File: src/rtl/pattern_gen_param.sv
`default_nettype none
// +--------------------------------------------------------------------------+
// | Module      : pattern_gen_param                                          |
// | Description : Prescaled pattern generator. Every DIV enabled clocks one  |
// |               pattern step is taken: count up, count down, rotate left   |
// |               or one-hot bounce. port_B counts completed pattern periods.|
// | Ports       : clk      - clock, rising edge                              |
// |               reset    - asynchronous reset, active low                  |
// |               en       - run enable (0 freezes all state)                |
// |               mode     - 00 up, 01 down, 10 rotate left, 11 bounce       |
// |               load     - synchronous load strobe (wins over a step)      |
// |               load_val - value loaded into port_A                        |
// |               port_A   - current pattern (registered)                    |
// |               port_B   - pattern-period counter (registered)             |
// |               tick     - one-cycle pulse following each step             |
// | Revision    : 1.0 - initial release                                      |
// +--------------------------------------------------------------------------+
module pattern_gen_param #(
   parameter int WIDTH = 8,
   parameter int DIV   = 4
) (
   input  logic             clk,
   input  logic             reset,
   input  logic             en,
   input  logic [1:0]       mode,
   input  logic             load,
   input  logic [WIDTH-1:0] load_val,
   output logic [WIDTH-1:0] port_A,
   output logic [WIDTH-1:0] port_B,
   output logic             tick
);

   // A prescaler of at least one bit keeps DIV=1 legal; it then never leaves 0.
   localparam int             PW           = (DIV > 1) ? $clog2(DIV) : 1;
   localparam logic [PW-1:0]  c_PRESC_LAST = PW'(DIV - 1);
   localparam logic [WIDTH-1:0] c_ONE      = {{(WIDTH-1){1'b0}}, 1'b1};
   localparam logic [WIDTH-1:0] c_ALL_ONES = {WIDTH{1'b1}};
   localparam logic           c_DIR_LEFT   = 1'b0;
   localparam logic           c_DIR_RIGHT  = 1'b1;

   localparam logic [1:0]     c_MODE_UP    = 2'b00;
   localparam logic [1:0]     c_MODE_DOWN  = 2'b01;
   localparam logic [1:0]     c_MODE_ROTL  = 2'b10;

   logic [PW-1:0]    r_presc;
   logic [WIDTH-1:0] r_a;
   logic [WIDTH-1:0] r_b;
   logic             r_tick;
   logic             r_dir;

   logic             w_step;
   logic             w_onehot;

   assign w_step   = en && (r_presc == c_PRESC_LAST);
   // x & (x-1) clears the lowest set bit; zero result on a non-zero x means one-hot.
   assign w_onehot = (r_a != '0) && ((r_a & (r_a - c_ONE)) == '0);

   always_ff @(posedge clk or negedge reset) begin
      if (!reset) begin
         r_presc <= '0;
         r_a     <= '0;
         r_b     <= '0;
         r_tick  <= 1'b0;
         r_dir   <= c_DIR_LEFT;
      end else if (load) begin
         r_a     <= load_val;
         r_presc <= '0;
         r_dir   <= c_DIR_LEFT;
         r_tick  <= 1'b0;
      end else if (en) begin
         r_presc <= w_step ? '0 : r_presc + 1'b1;
         r_tick  <= w_step;
         if (w_step) begin
            case (mode)
               c_MODE_UP: begin
                  r_a <= r_a + c_ONE;
                  if (r_a == c_ALL_ONES) r_b <= r_b + c_ONE;
               end
               c_MODE_DOWN: begin
                  r_a <= r_a - c_ONE;
                  if (r_a == '0) r_b <= r_b + c_ONE;
               end
               c_MODE_ROTL: begin
                  if (r_a == '0) begin
                     r_a <= c_ONE;
                  end else begin
                     r_a <= {r_a[WIDTH-2:0], r_a[WIDTH-1]};
                     if (r_a[WIDTH-1]) r_b <= r_b + c_ONE;
                  end
               end
               default: begin
                  if (!w_onehot) begin
                     r_a   <= c_ONE;
                     r_dir <= c_DIR_LEFT;
                  end else if (r_dir == c_DIR_LEFT) begin
                     if (r_a[WIDTH-1]) begin
                        // Loaded directly at the MSB while heading left: turn around.
                        r_a   <= r_a >> 1;
                        r_dir <= c_DIR_RIGHT;
                     end else begin
                        r_a <= r_a << 1;
                        if (r_a[WIDTH-2]) r_dir <= c_DIR_RIGHT;
                     end
                  end else begin
                     if (r_a[0]) begin
                        r_a   <= r_a << 1;
                        r_dir <= c_DIR_LEFT;
                     end else begin
                        r_a <= r_a >> 1;
                        // Arriving at bit 0 closes one full bounce period.
                        if (r_a[1]) begin
                           r_dir <= c_DIR_LEFT;
                           r_b   <= r_b + c_ONE;
                        end
                     end
                  end
               end
            endcase
         end
      end else begin
         r_tick <= 1'b0;
      end
   end

   assign port_A = r_a;
   assign port_B = r_b;
   assign tick   = r_tick;

endmodule
`default_nettype wire

File: config.mk
export PLATFORM = asap7
export DESIGN_NAME = pattern_gen_param
export DESIGN_NICKNAME = d
export VERILOG_FILES = /design/src/rtl/pattern_gen_param.sv
export SDC_FILE = /design/constraint.sdc
export NUM_CORES = 1
export LEC_CHECK = 0
export BUFFER_PORTS_ARGS = -buffer_cell BUFx4_ASAP7_75t_R
export CORE_MARGIN = 0.75
export CORE_UTILIZATION = 30
export CORNER = BC
export DETAILED_ROUTE_END_ITERATION = 8
export GPL_TIMING_DRIVEN = 0
export PLACE_DENSITY = 0.5
export SLEW_MARGIN = 20
export SYNTH_ARGS = -nofsm -noshare
export SYNTH_HDL_FRONTEND = slang
export SYNTH_SLANG_ARGS = --single-unit
export TNS_END_PERCENT = 100
File: constraint.sdc
# times in ps, capacitances in fF
create_clock -name clk -period 605 [get_ports clk]
set_input_delay 121 -clock clk [delete_from_list [all_inputs] [get_ports clk]]
set_output_delay 121 -clock clk [all_outputs]
set_load 5 [all_outputs]
# Word level (Yosys, flattened, before mapping)
# Index checks and enable logic that the tools add are counted.
# totals
reg_bits	20
elab_cells	69
input_bits	14
out_inout_bits	17
# op_classes
n_mux	33
reduce_logical	15
bitwise_logic	2
n_eq_ne	10
add_sub_neg	4
# op_table
operator	n
8-bit two-way mux	16
8-bit case mux with 3 select lines	2
8-bit by 1-bit adder with 8-bit output (second input constant)	2
8-bit logical NOT	2
1-bit two-way mux	12
4-bit nonzero test	3
11-bit AND reduction	1
8-bit AND	1
8-bit == test (second input constant)	1
2-bit inequality test (second input constant)	4
8-bit nonzero test	1
8-bit by 1-bit subtractor with 8-bit output (second input constant)	1
2-bit two-way mux	3
2-bit == test (second input constant)	2
4-bit by 1-bit inequality test with 1-bit output (second input constant)	1
2-bit nonzero test	2
3-bit AND reduction	1
3-bit OR reduction	1
2-bit by 1-bit adder with 2-bit output (second input constant)	1
2-bit by 1-bit == test with 1-bit output (second input constant)	1
1-bit logical AND	2
2-bit logical NOT	1
2-bit by 1-bit inequality test with 1-bit output (second input constant)	1
2-bit AND reduction	1
1-bit inverter	1

# Depth between registers and ports, before layout
# Gate-level depths: netlist of run 1.
# logic_depth
depth_word	9
ltp_mapped	8
depth_no_buf	6

# Worst setup path before layout of run 1
# Ideal clock, no wire load.
# synth_path
path_kind	input to register
from	in mode[0]
to	reg r_b[5] (netlist: port_B[5])
required_time_ps	589.4
path_slack_ps	326.4
path_buffers	1
arrival_ps	263.0
cell_stages	6
cell_sequence	BUFx2 > AND2x2 > OA21x2 > OR4x2 > OR5x1 > XNOR2x1
# synth_between
elab_chain_len	3
# synth_lines
item	line	source
start, declared	25	input logic [1:0] mode,
2-bit == test (tied with other cells)	74	case (mode)
4-bit by 1-bit inequality test with 1-bit output (no line) (tied with other cells)	n/a	
11-bit AND reduction (no line)	n/a	
end signal, assigned	77	if (r_a == c_ALL_ONES) r_b <= r_b + c_ONE;
end signal, assigned	81	if (r_a == '0) r_b <= r_b + c_ONE;
end signal, assigned	88	if (r_a[WIDTH-1]) r_b <= r_b + c_ONE;
end, declared	47	logic [WIDTH-1:0] r_b;
# Several ways; a longest one is shown, not always the timed one.
# A chain may end at the register's enable or synchronous reset.

# Worst setup path after layout of run 1
# layout_path
from	reg r_a[1] (netlist: port_A[1])
to	out port_A[1]
# layout_rtl
item	line	source
start, declared	46	logic [WIDTH-1:0] r_a;
start signal, assigned	66	r_a <= load_val;
start signal, assigned	76	r_a <= r_a + c_ONE;
start signal, assigned	80	r_a <= r_a - c_ONE;
end, declared	28	output logic [WIDTH-1:0] port_A,
# No word-level cell between the ends.

==> flow_summary.yaml, run 1 <==
floorplan:
  die-area_sq_um: 123
  core_region_area_sq_um: 90.3
  start_util: 0.304
  std_cell_rows: 35
  io_pins: 31
  die_h_um: 11.1
  die_w_um: 11.1
route:
  first_iter_violations: 31
  top_layer: "M5"
  m4_wirelength_um: 37
  final_antenna_net_count: 0
  wl_m3_um: 335
  m2_length_um: 286
  via_per_inst: 6.60
  wl_per_cell_um: 1.94
  vias: 2282
  routed_wl_um: 670
  route.detailed.drc: 0
  dr.pass1.iters: 2
finish:
  regArea_sq_um: 7.58
  area_growth_syn_to_layout_pct: 23.0
  fill_cells: 501
  drive_gt1_frac: 0.322
  multi_input_area_sq_um: 17.6
  n_antenna_cell: 0
  finalNetCount: 291
synthesis:
  synth_area_sq_um: 27.5
  synth_area_leaders: "DFFASRHQNx1 28%, AO21x1 7.6%, AOI21x1 5.5%"
  synth_commonest_cells: "24 x AO21x1, 22 x INVx1, 20 x DFFASRHQNx1"
  synthesis.yosys.warnings: 1
  yosysTopAreaCellShare: 0.276
  synth.avg_cell_area_sq_um: 0.123
  ys_types: 31
  synth_most_common_cell: "AO21x1"
  synth_xor_area_frac: 0.0727
  synth_comb_area_leader: "simple AND/OR/NAND/NOR gates"
  synth-main-ff-cell: "DFFASRHQNx1"
  synth_compound_area_frac: 0.281
  yosysTopAreaCell: "DFFASRHQNx1"
  synth-seq-cells: 20
  synthSimpleGateAreaFrac: 0.281
  synth_fa_ha_area_frac: 0.00478
  synth_cells: 223
  synth_seq_area_share: 0.276
  async_flop_share: 1.00
clocking:
  clock_latency_ps: 35
  clockRootBuffer: "BUFx2"
  cts_tree: "done"
  clkSlewWorstSetupHoldPaths_ps: 26
  hold_buffers: 0
  cts_setup_buffers: 0
  cts_inserted_buffers: 3
  post_cts_resized: 0
  cts_max_path_buffers: 2
  cts_num_sinks: 20
  htreeDepth: 1
power:
  leakagePower_nw: 17.8
  comb_power_share: 0.492
  powerDensity_mw_per_mm2: 4400
  ir_worst_vdd_uv: 1110
  power.net_switching_uw: 60.0
  seq_power_share: 0.309
  clkPwrFrac: 0.199
  switching_share: 0.404
  intPower_uw: 88.6
global_route:
  grt_overflow: 0
  grt_pass1_vias: 2086
  grt_use_total: 0.0691
  grt_pass1_wl_mm: 1.09
  grt_start_max_net_pins: 21
worst_setup_path:
  startpoint_type: "flop"
  arrival_ps: 182
  r2r_slack_ps: 346
  cp_max_fo: 10
  critical_path_class: "reg -> out"
  critPathRequiredTime_ps: 484
  endpoint_kind: "primary output"
timing:
  min_period_over_period: 0.500
  finClkSkew_ps: 2.95
  finalSetupTns_ps: 0
  maxSlewHeadroom: 0.820
  fmax_mhz: 3300
  tightest_slew_ps: 57.6
  period_needed_ps: 303
  slew_viol_final: 0
  rsz0062_at_grt: "false"
  hold_viol_final: 0
  fin_hold_ws_ps: 41.9
  setup_viol: 0
placement:
  gp_congestion: 0.535
  io_buffers: 30
  dp.final_hpwl_um: 514
min_path:
  hold_path_class: "reg -> reg"
run_status:
  status: "finished, final reports clean"
job:
  maxCapViolations: 0
## worst max-delay path, cell delays in order, from the launching register on
cell and delay (ps):
DFFASRHQNx1 57, BUFx2 32, INVx1 25, BUFx4 29
## path summary, 6_finish.rpt
path | startpoint | end | cells past startpoint
max | port_A[1]$_DFFE_PN0P_ | port_A[1] | 3
min | port_B[7]$_DFFE_PN0P_ | port_B[7]$_DFFE_PN0P_ | 2
max reg2reg | port_A[2]$_DFFE_PN0P_ | port_B[1]$_DFFE_PN0P_ | 7
min reg2reg | port_B[7]$_DFFE_PN0P_ | port_B[7]$_DFFE_PN0P_ | 2
max in group asynchronous | reset | port_A[5]$_DFFE_PN0P_ | 1
min in group asynchronous | reset | tick$_DFF_PN0_ | 1
## state kept, by name, indices dropped and copies added (netlist names)
register / count
r_dir: 1
r_presc: 2
tick: 1
port_B: 8
port_A: 8
## cells by family (layout without fill, tap and decap cells)
kind of cell             Yosys count  count (layout)
AND/OR/NAND/NOR                   83              83
AO/OA/AOI/OAI                     68              68
buffers and inverters             38              72
flip-flops                        20              20
XOR/XNOR                          12              12
adder cells (fa/ha/maj)            1               1
other                              1              20
## stage by stage
stage / utilization / cell area (sq um) / cells / total power [mW] / setup slack [ps]
after detailed placement: 0.370 / 33.4 / 342 / 0.120 / 291
after global placement: 0.370 / 33.4 / 342 / 0.120 / 292
final: 0.374 / 33.8 / 346 / 0.149 / 302
after floorplan: - / 28.3 / 242 / 0.103 / 326
after global routing: 0.374 / 33.8 / 346 / 0.154 / 294
after CTS: 0.374 / 33.8 / 346 / 0.149 / 304
## cell type report
type,count,share of cell area
Buffer,16,0.0393
Clock buffer,4,0.0116
Inverter,22,0.0285
Multi-Input combinational cell,164,0.519
Sequential cell,20,0.224
Tap cell,70,0.0604
Tie cell,20,0.0259
Timing Repair Buffer,30,0.0906
## power by group through the flow
stage,Clock (mW),Combinational (mW),Sequential [mW]
2_1_floorplan,0,0.0563,0.0463
3_5_place_dp,0,0.0731,0.0470
6_report,0.0296,0.0731,0.0459
4_1_cts,0.0303,0.0732,0.0459
5_1_grt,0.0315,0.0764,0.0463
3_3_place_gp,0,0.0731,0.0470
## routing by layer
metal  GRT usage  vias to the layer above
M4        0.0145                       16
M1             -                      878
M5        0.0133                        0
M6             0                        0
M2         0.169                     1292
M3         0.138                       96
M7             0                        -
## placed cells by master, fill, tap and decap left out, drive strengths merged
master,netlist,routed
BUF,16,50
AO21,24,24
INV,22,22
DFFASRHQN,20,20
TIEHI,1,20
OR3,16,16
AND2,14,14
OR4,14,14
AOI21,13,13
NAND2,12,12
XNOR2,12,12
AND3,9,9
OA211,7,7
AO22,7,7
NOR2,6,6
OAI21,5,5
OR5,4,4
OA21,4,4
AND5,3,3
AOI211,3,3
OR2,3,3
AND4,2,2
OA31,2,2
MAJ,1,1
OAI22,1,1
AO32,1,1
AO221,1,1
No activity file was read; power rests on OpenSTA's default activity.
==> inputs of run 2 (changes only) <==
--- a/config.mk
+++ b/config.mk
@@ -11,7 +11,7 @@
 export CORNER = BC
 export DETAILED_ROUTE_END_ITERATION = 8
 export GPL_TIMING_DRIVEN = 0
-export PLACE_DENSITY = 0.5
+export PLACE_DENSITY = 0.52
 export SLEW_MARGIN = 20
 export SYNTH_ARGS = -nofsm -noshare
 export SYNTH_HDL_FRONTEND = slang
==> constraint.sdc (replaced) <==
# times in ps, capacitances in fF
create_clock -name clk -period 275 [get_ports clk]
set_input_delay 55 -clock clk [delete_from_list [all_inputs] [get_ports clk]]
set_output_delay 55 -clock clk [all_outputs]
set_load 5 [all_outputs]
==> flow_summary.yaml, run 2 (synthesis results as in run 1) <==
run_status:
  status: "finished, final reports clean"
global_route:
  grt_overflow: 0
  grt_pass1_wl_mm: 1.09
  grt_start_max_net_pins: 21
  grt_use_total: 0.0694
  grt_pass1_vias: 2156
timing:
  min_period_over_period: 0.952
  tightest_slew_ps: 58.5
  setup_viol: 0
  rsz0062_at_grt: "false"
  finClkSkew_ps: 2.92
  fmax_mhz: 3820
  slew_viol_final: 0
  maxSlewHeadroom: 0.817
  finalSetupTns_ps: 0
  period_needed_ps: 262
  hold_viol_final: 0
clocking:
  cts_max_path_buffers: 2
  clock_latency_ps: 36
  cts_num_sinks: 20
  htreeDepth: 1
  clockRootBuffer: "BUFx2"
  hold_buffers: 0
  cts_tree: "done"
  post_cts_resized: 0
  clkSlewWorstSetupHoldPaths_ps: 28
  cts_setup_buffers: 0
  cts_inserted_buffers: 3
floorplan:
  die_w_um: 11.1
  start_util: 0.304
  core_region_area_sq_um: 90.3
  io_pins: 31
  die-area_sq_um: 123
  die_h_um: 11.1
  std_cell_rows: 35
finish:
  regArea_sq_um: 7.58
  fill_cells: 489
  layout_common_cells: "30 x BUFx4, 24 x AO21x1, 22 x INVx1"
  layout_commonest_cell: "BUFx4"
  multi_input_area_sq_um: 17.6
  fin_util: 0.373
  finalNetCount: 291
  drive_gt1_frac: 0.322
  n_antenna_cell: 0
  area_growth_syn_to_layout_pct: 22.7
route:
  dr.pass1.iters: 4
  first_iter_violations: 58
  routed_wl_um: 682
  vias: 2262
  final_antenna_net_count: 0
  via_per_inst: 6.54
  route.detailed.drc: 0
  wl_per_cell_um: 1.97
power:
  powerDensity_mw_per_mm2: 9410
  comb_power_share: 0.507
  fin_total_pwr_uw: 317
  ir_worst_vdd_uv: 3270
  power.net_switching_uw: 136
  seq_power_share: 0.318
  leakagePower_nw: 17.7
  switching_share: 0.430
  clkPwrFrac: 0.175
  intPower_uw: 181
placement:
  dp.final_hpwl_um: 511
  gp_congestion: 0.530
  io_buffers: 30
worst_setup_path:
  r2r-end: "port_B[5]$_DFFE_PN0P_"
  timing.rr.start: "port_A[3]$_DFFE_PN0P_"
  r2r_slack_ps: 13
  arrival_ps: 285
  reg2reg_depth: 8
  endpoint_kind: "flop"
  critPathRequiredTime_ps: 299
  crit_end: "port_B[5]$_DFFE_PN0P_"
  critical_path_class: "reg -> reg"
  cp_max_fo: 10
  startpoint_type: "flop"
  startpoint: "port_A[3]$_DFFE_PN0P_"
job:
  maxCapViolations: 0
min_path:
  hold_path_class: "in -> async"
-- run 2: changes by cell type in the layout (fill, tap and decap cells not counted) --
cell / previous run / this run
BUFx8: 1 / 0
INVx3: 0 / 1
-- run 2: worst min path at each step --
stage                                         to  slack (ps)  depth (start not counted)
after floorplan            port_A[0]$_DFFE_PN0P_          38                          0
after global placement     port_B[7]$_DFFE_PN0P_          42                          2
after detailed placement   port_B[7]$_DFFE_PN0P_          42                          2
after CTS                         tick$_DFF_PN0_          19                          1
after global routing              tick$_DFF_PN0_          18                          1
final                     r_presc[0]$_DFFE_PN0P_          20                          1
-- run 2: critical path, stage by stage, from the launching register on --
cell and delay (ps):
DFFASRHQNx1 46, BUFx6f 19, OR4x1 29, BUFx6f 16, OR3x1 22, AO22x1 22, OR4x2 42, OR5x1 39
XNOR2x1 10
-- run 2: power by group through the flow --
stage	Sequential [mW]	Combinational, mW	Clock, mW
6_report	0.101	0.161	0.0554
5_1_grt	0.102	0.168	0.0594
4_1_cts	0.101	0.161	0.0562
3_5_place_dp	0.103	0.160	0
3_3_place_gp	0.103	0.160	0
2_1_floorplan	0.102	0.124	0
-- run 2: layout make-up --
type                       count  share of cell area
clock inverter                 1             0.00216
tie                           20              0.0260
timing repair buffer          30              0.0909
sequential                    20               0.225
multi-input combinational    164               0.521
inverter                      22              0.0286
clock buffer                   3             0.00649
tap                           70              0.0606
buffer                        16              0.0394
-- run 2: metal layers --
| metal | track usage | up-vias | routed length (um) |
|---|---|---|---|
| M7 | 0 | - | 0 |
| M6 | 0 | 0 | 0 |
| M5 | 0.0195 | 0 | 25 |
| M4 | 0.0178 | 23 | 42 |
| M3 | 0.136 | 116 | 333 |
| M2 | 0.164 | 1243 | 282 |
| M1 | - | 880 | - |
-- run 2: metrics by stage --
stage          hold slack [ps]  cells  worst slack [ps]  area, sq um
4_1_cts                   19.4    346              13.3         33.7
3_5_place_dp              42.3    342              17.3         33.4
6_report                  19.8    346              13.2         33.7
3_3_place_gp              41.8    342              18.0         33.4
5_1_grt                   17.6    346              6.31         33.7
2_1_floorplan             38.1    242              29.7         28.3
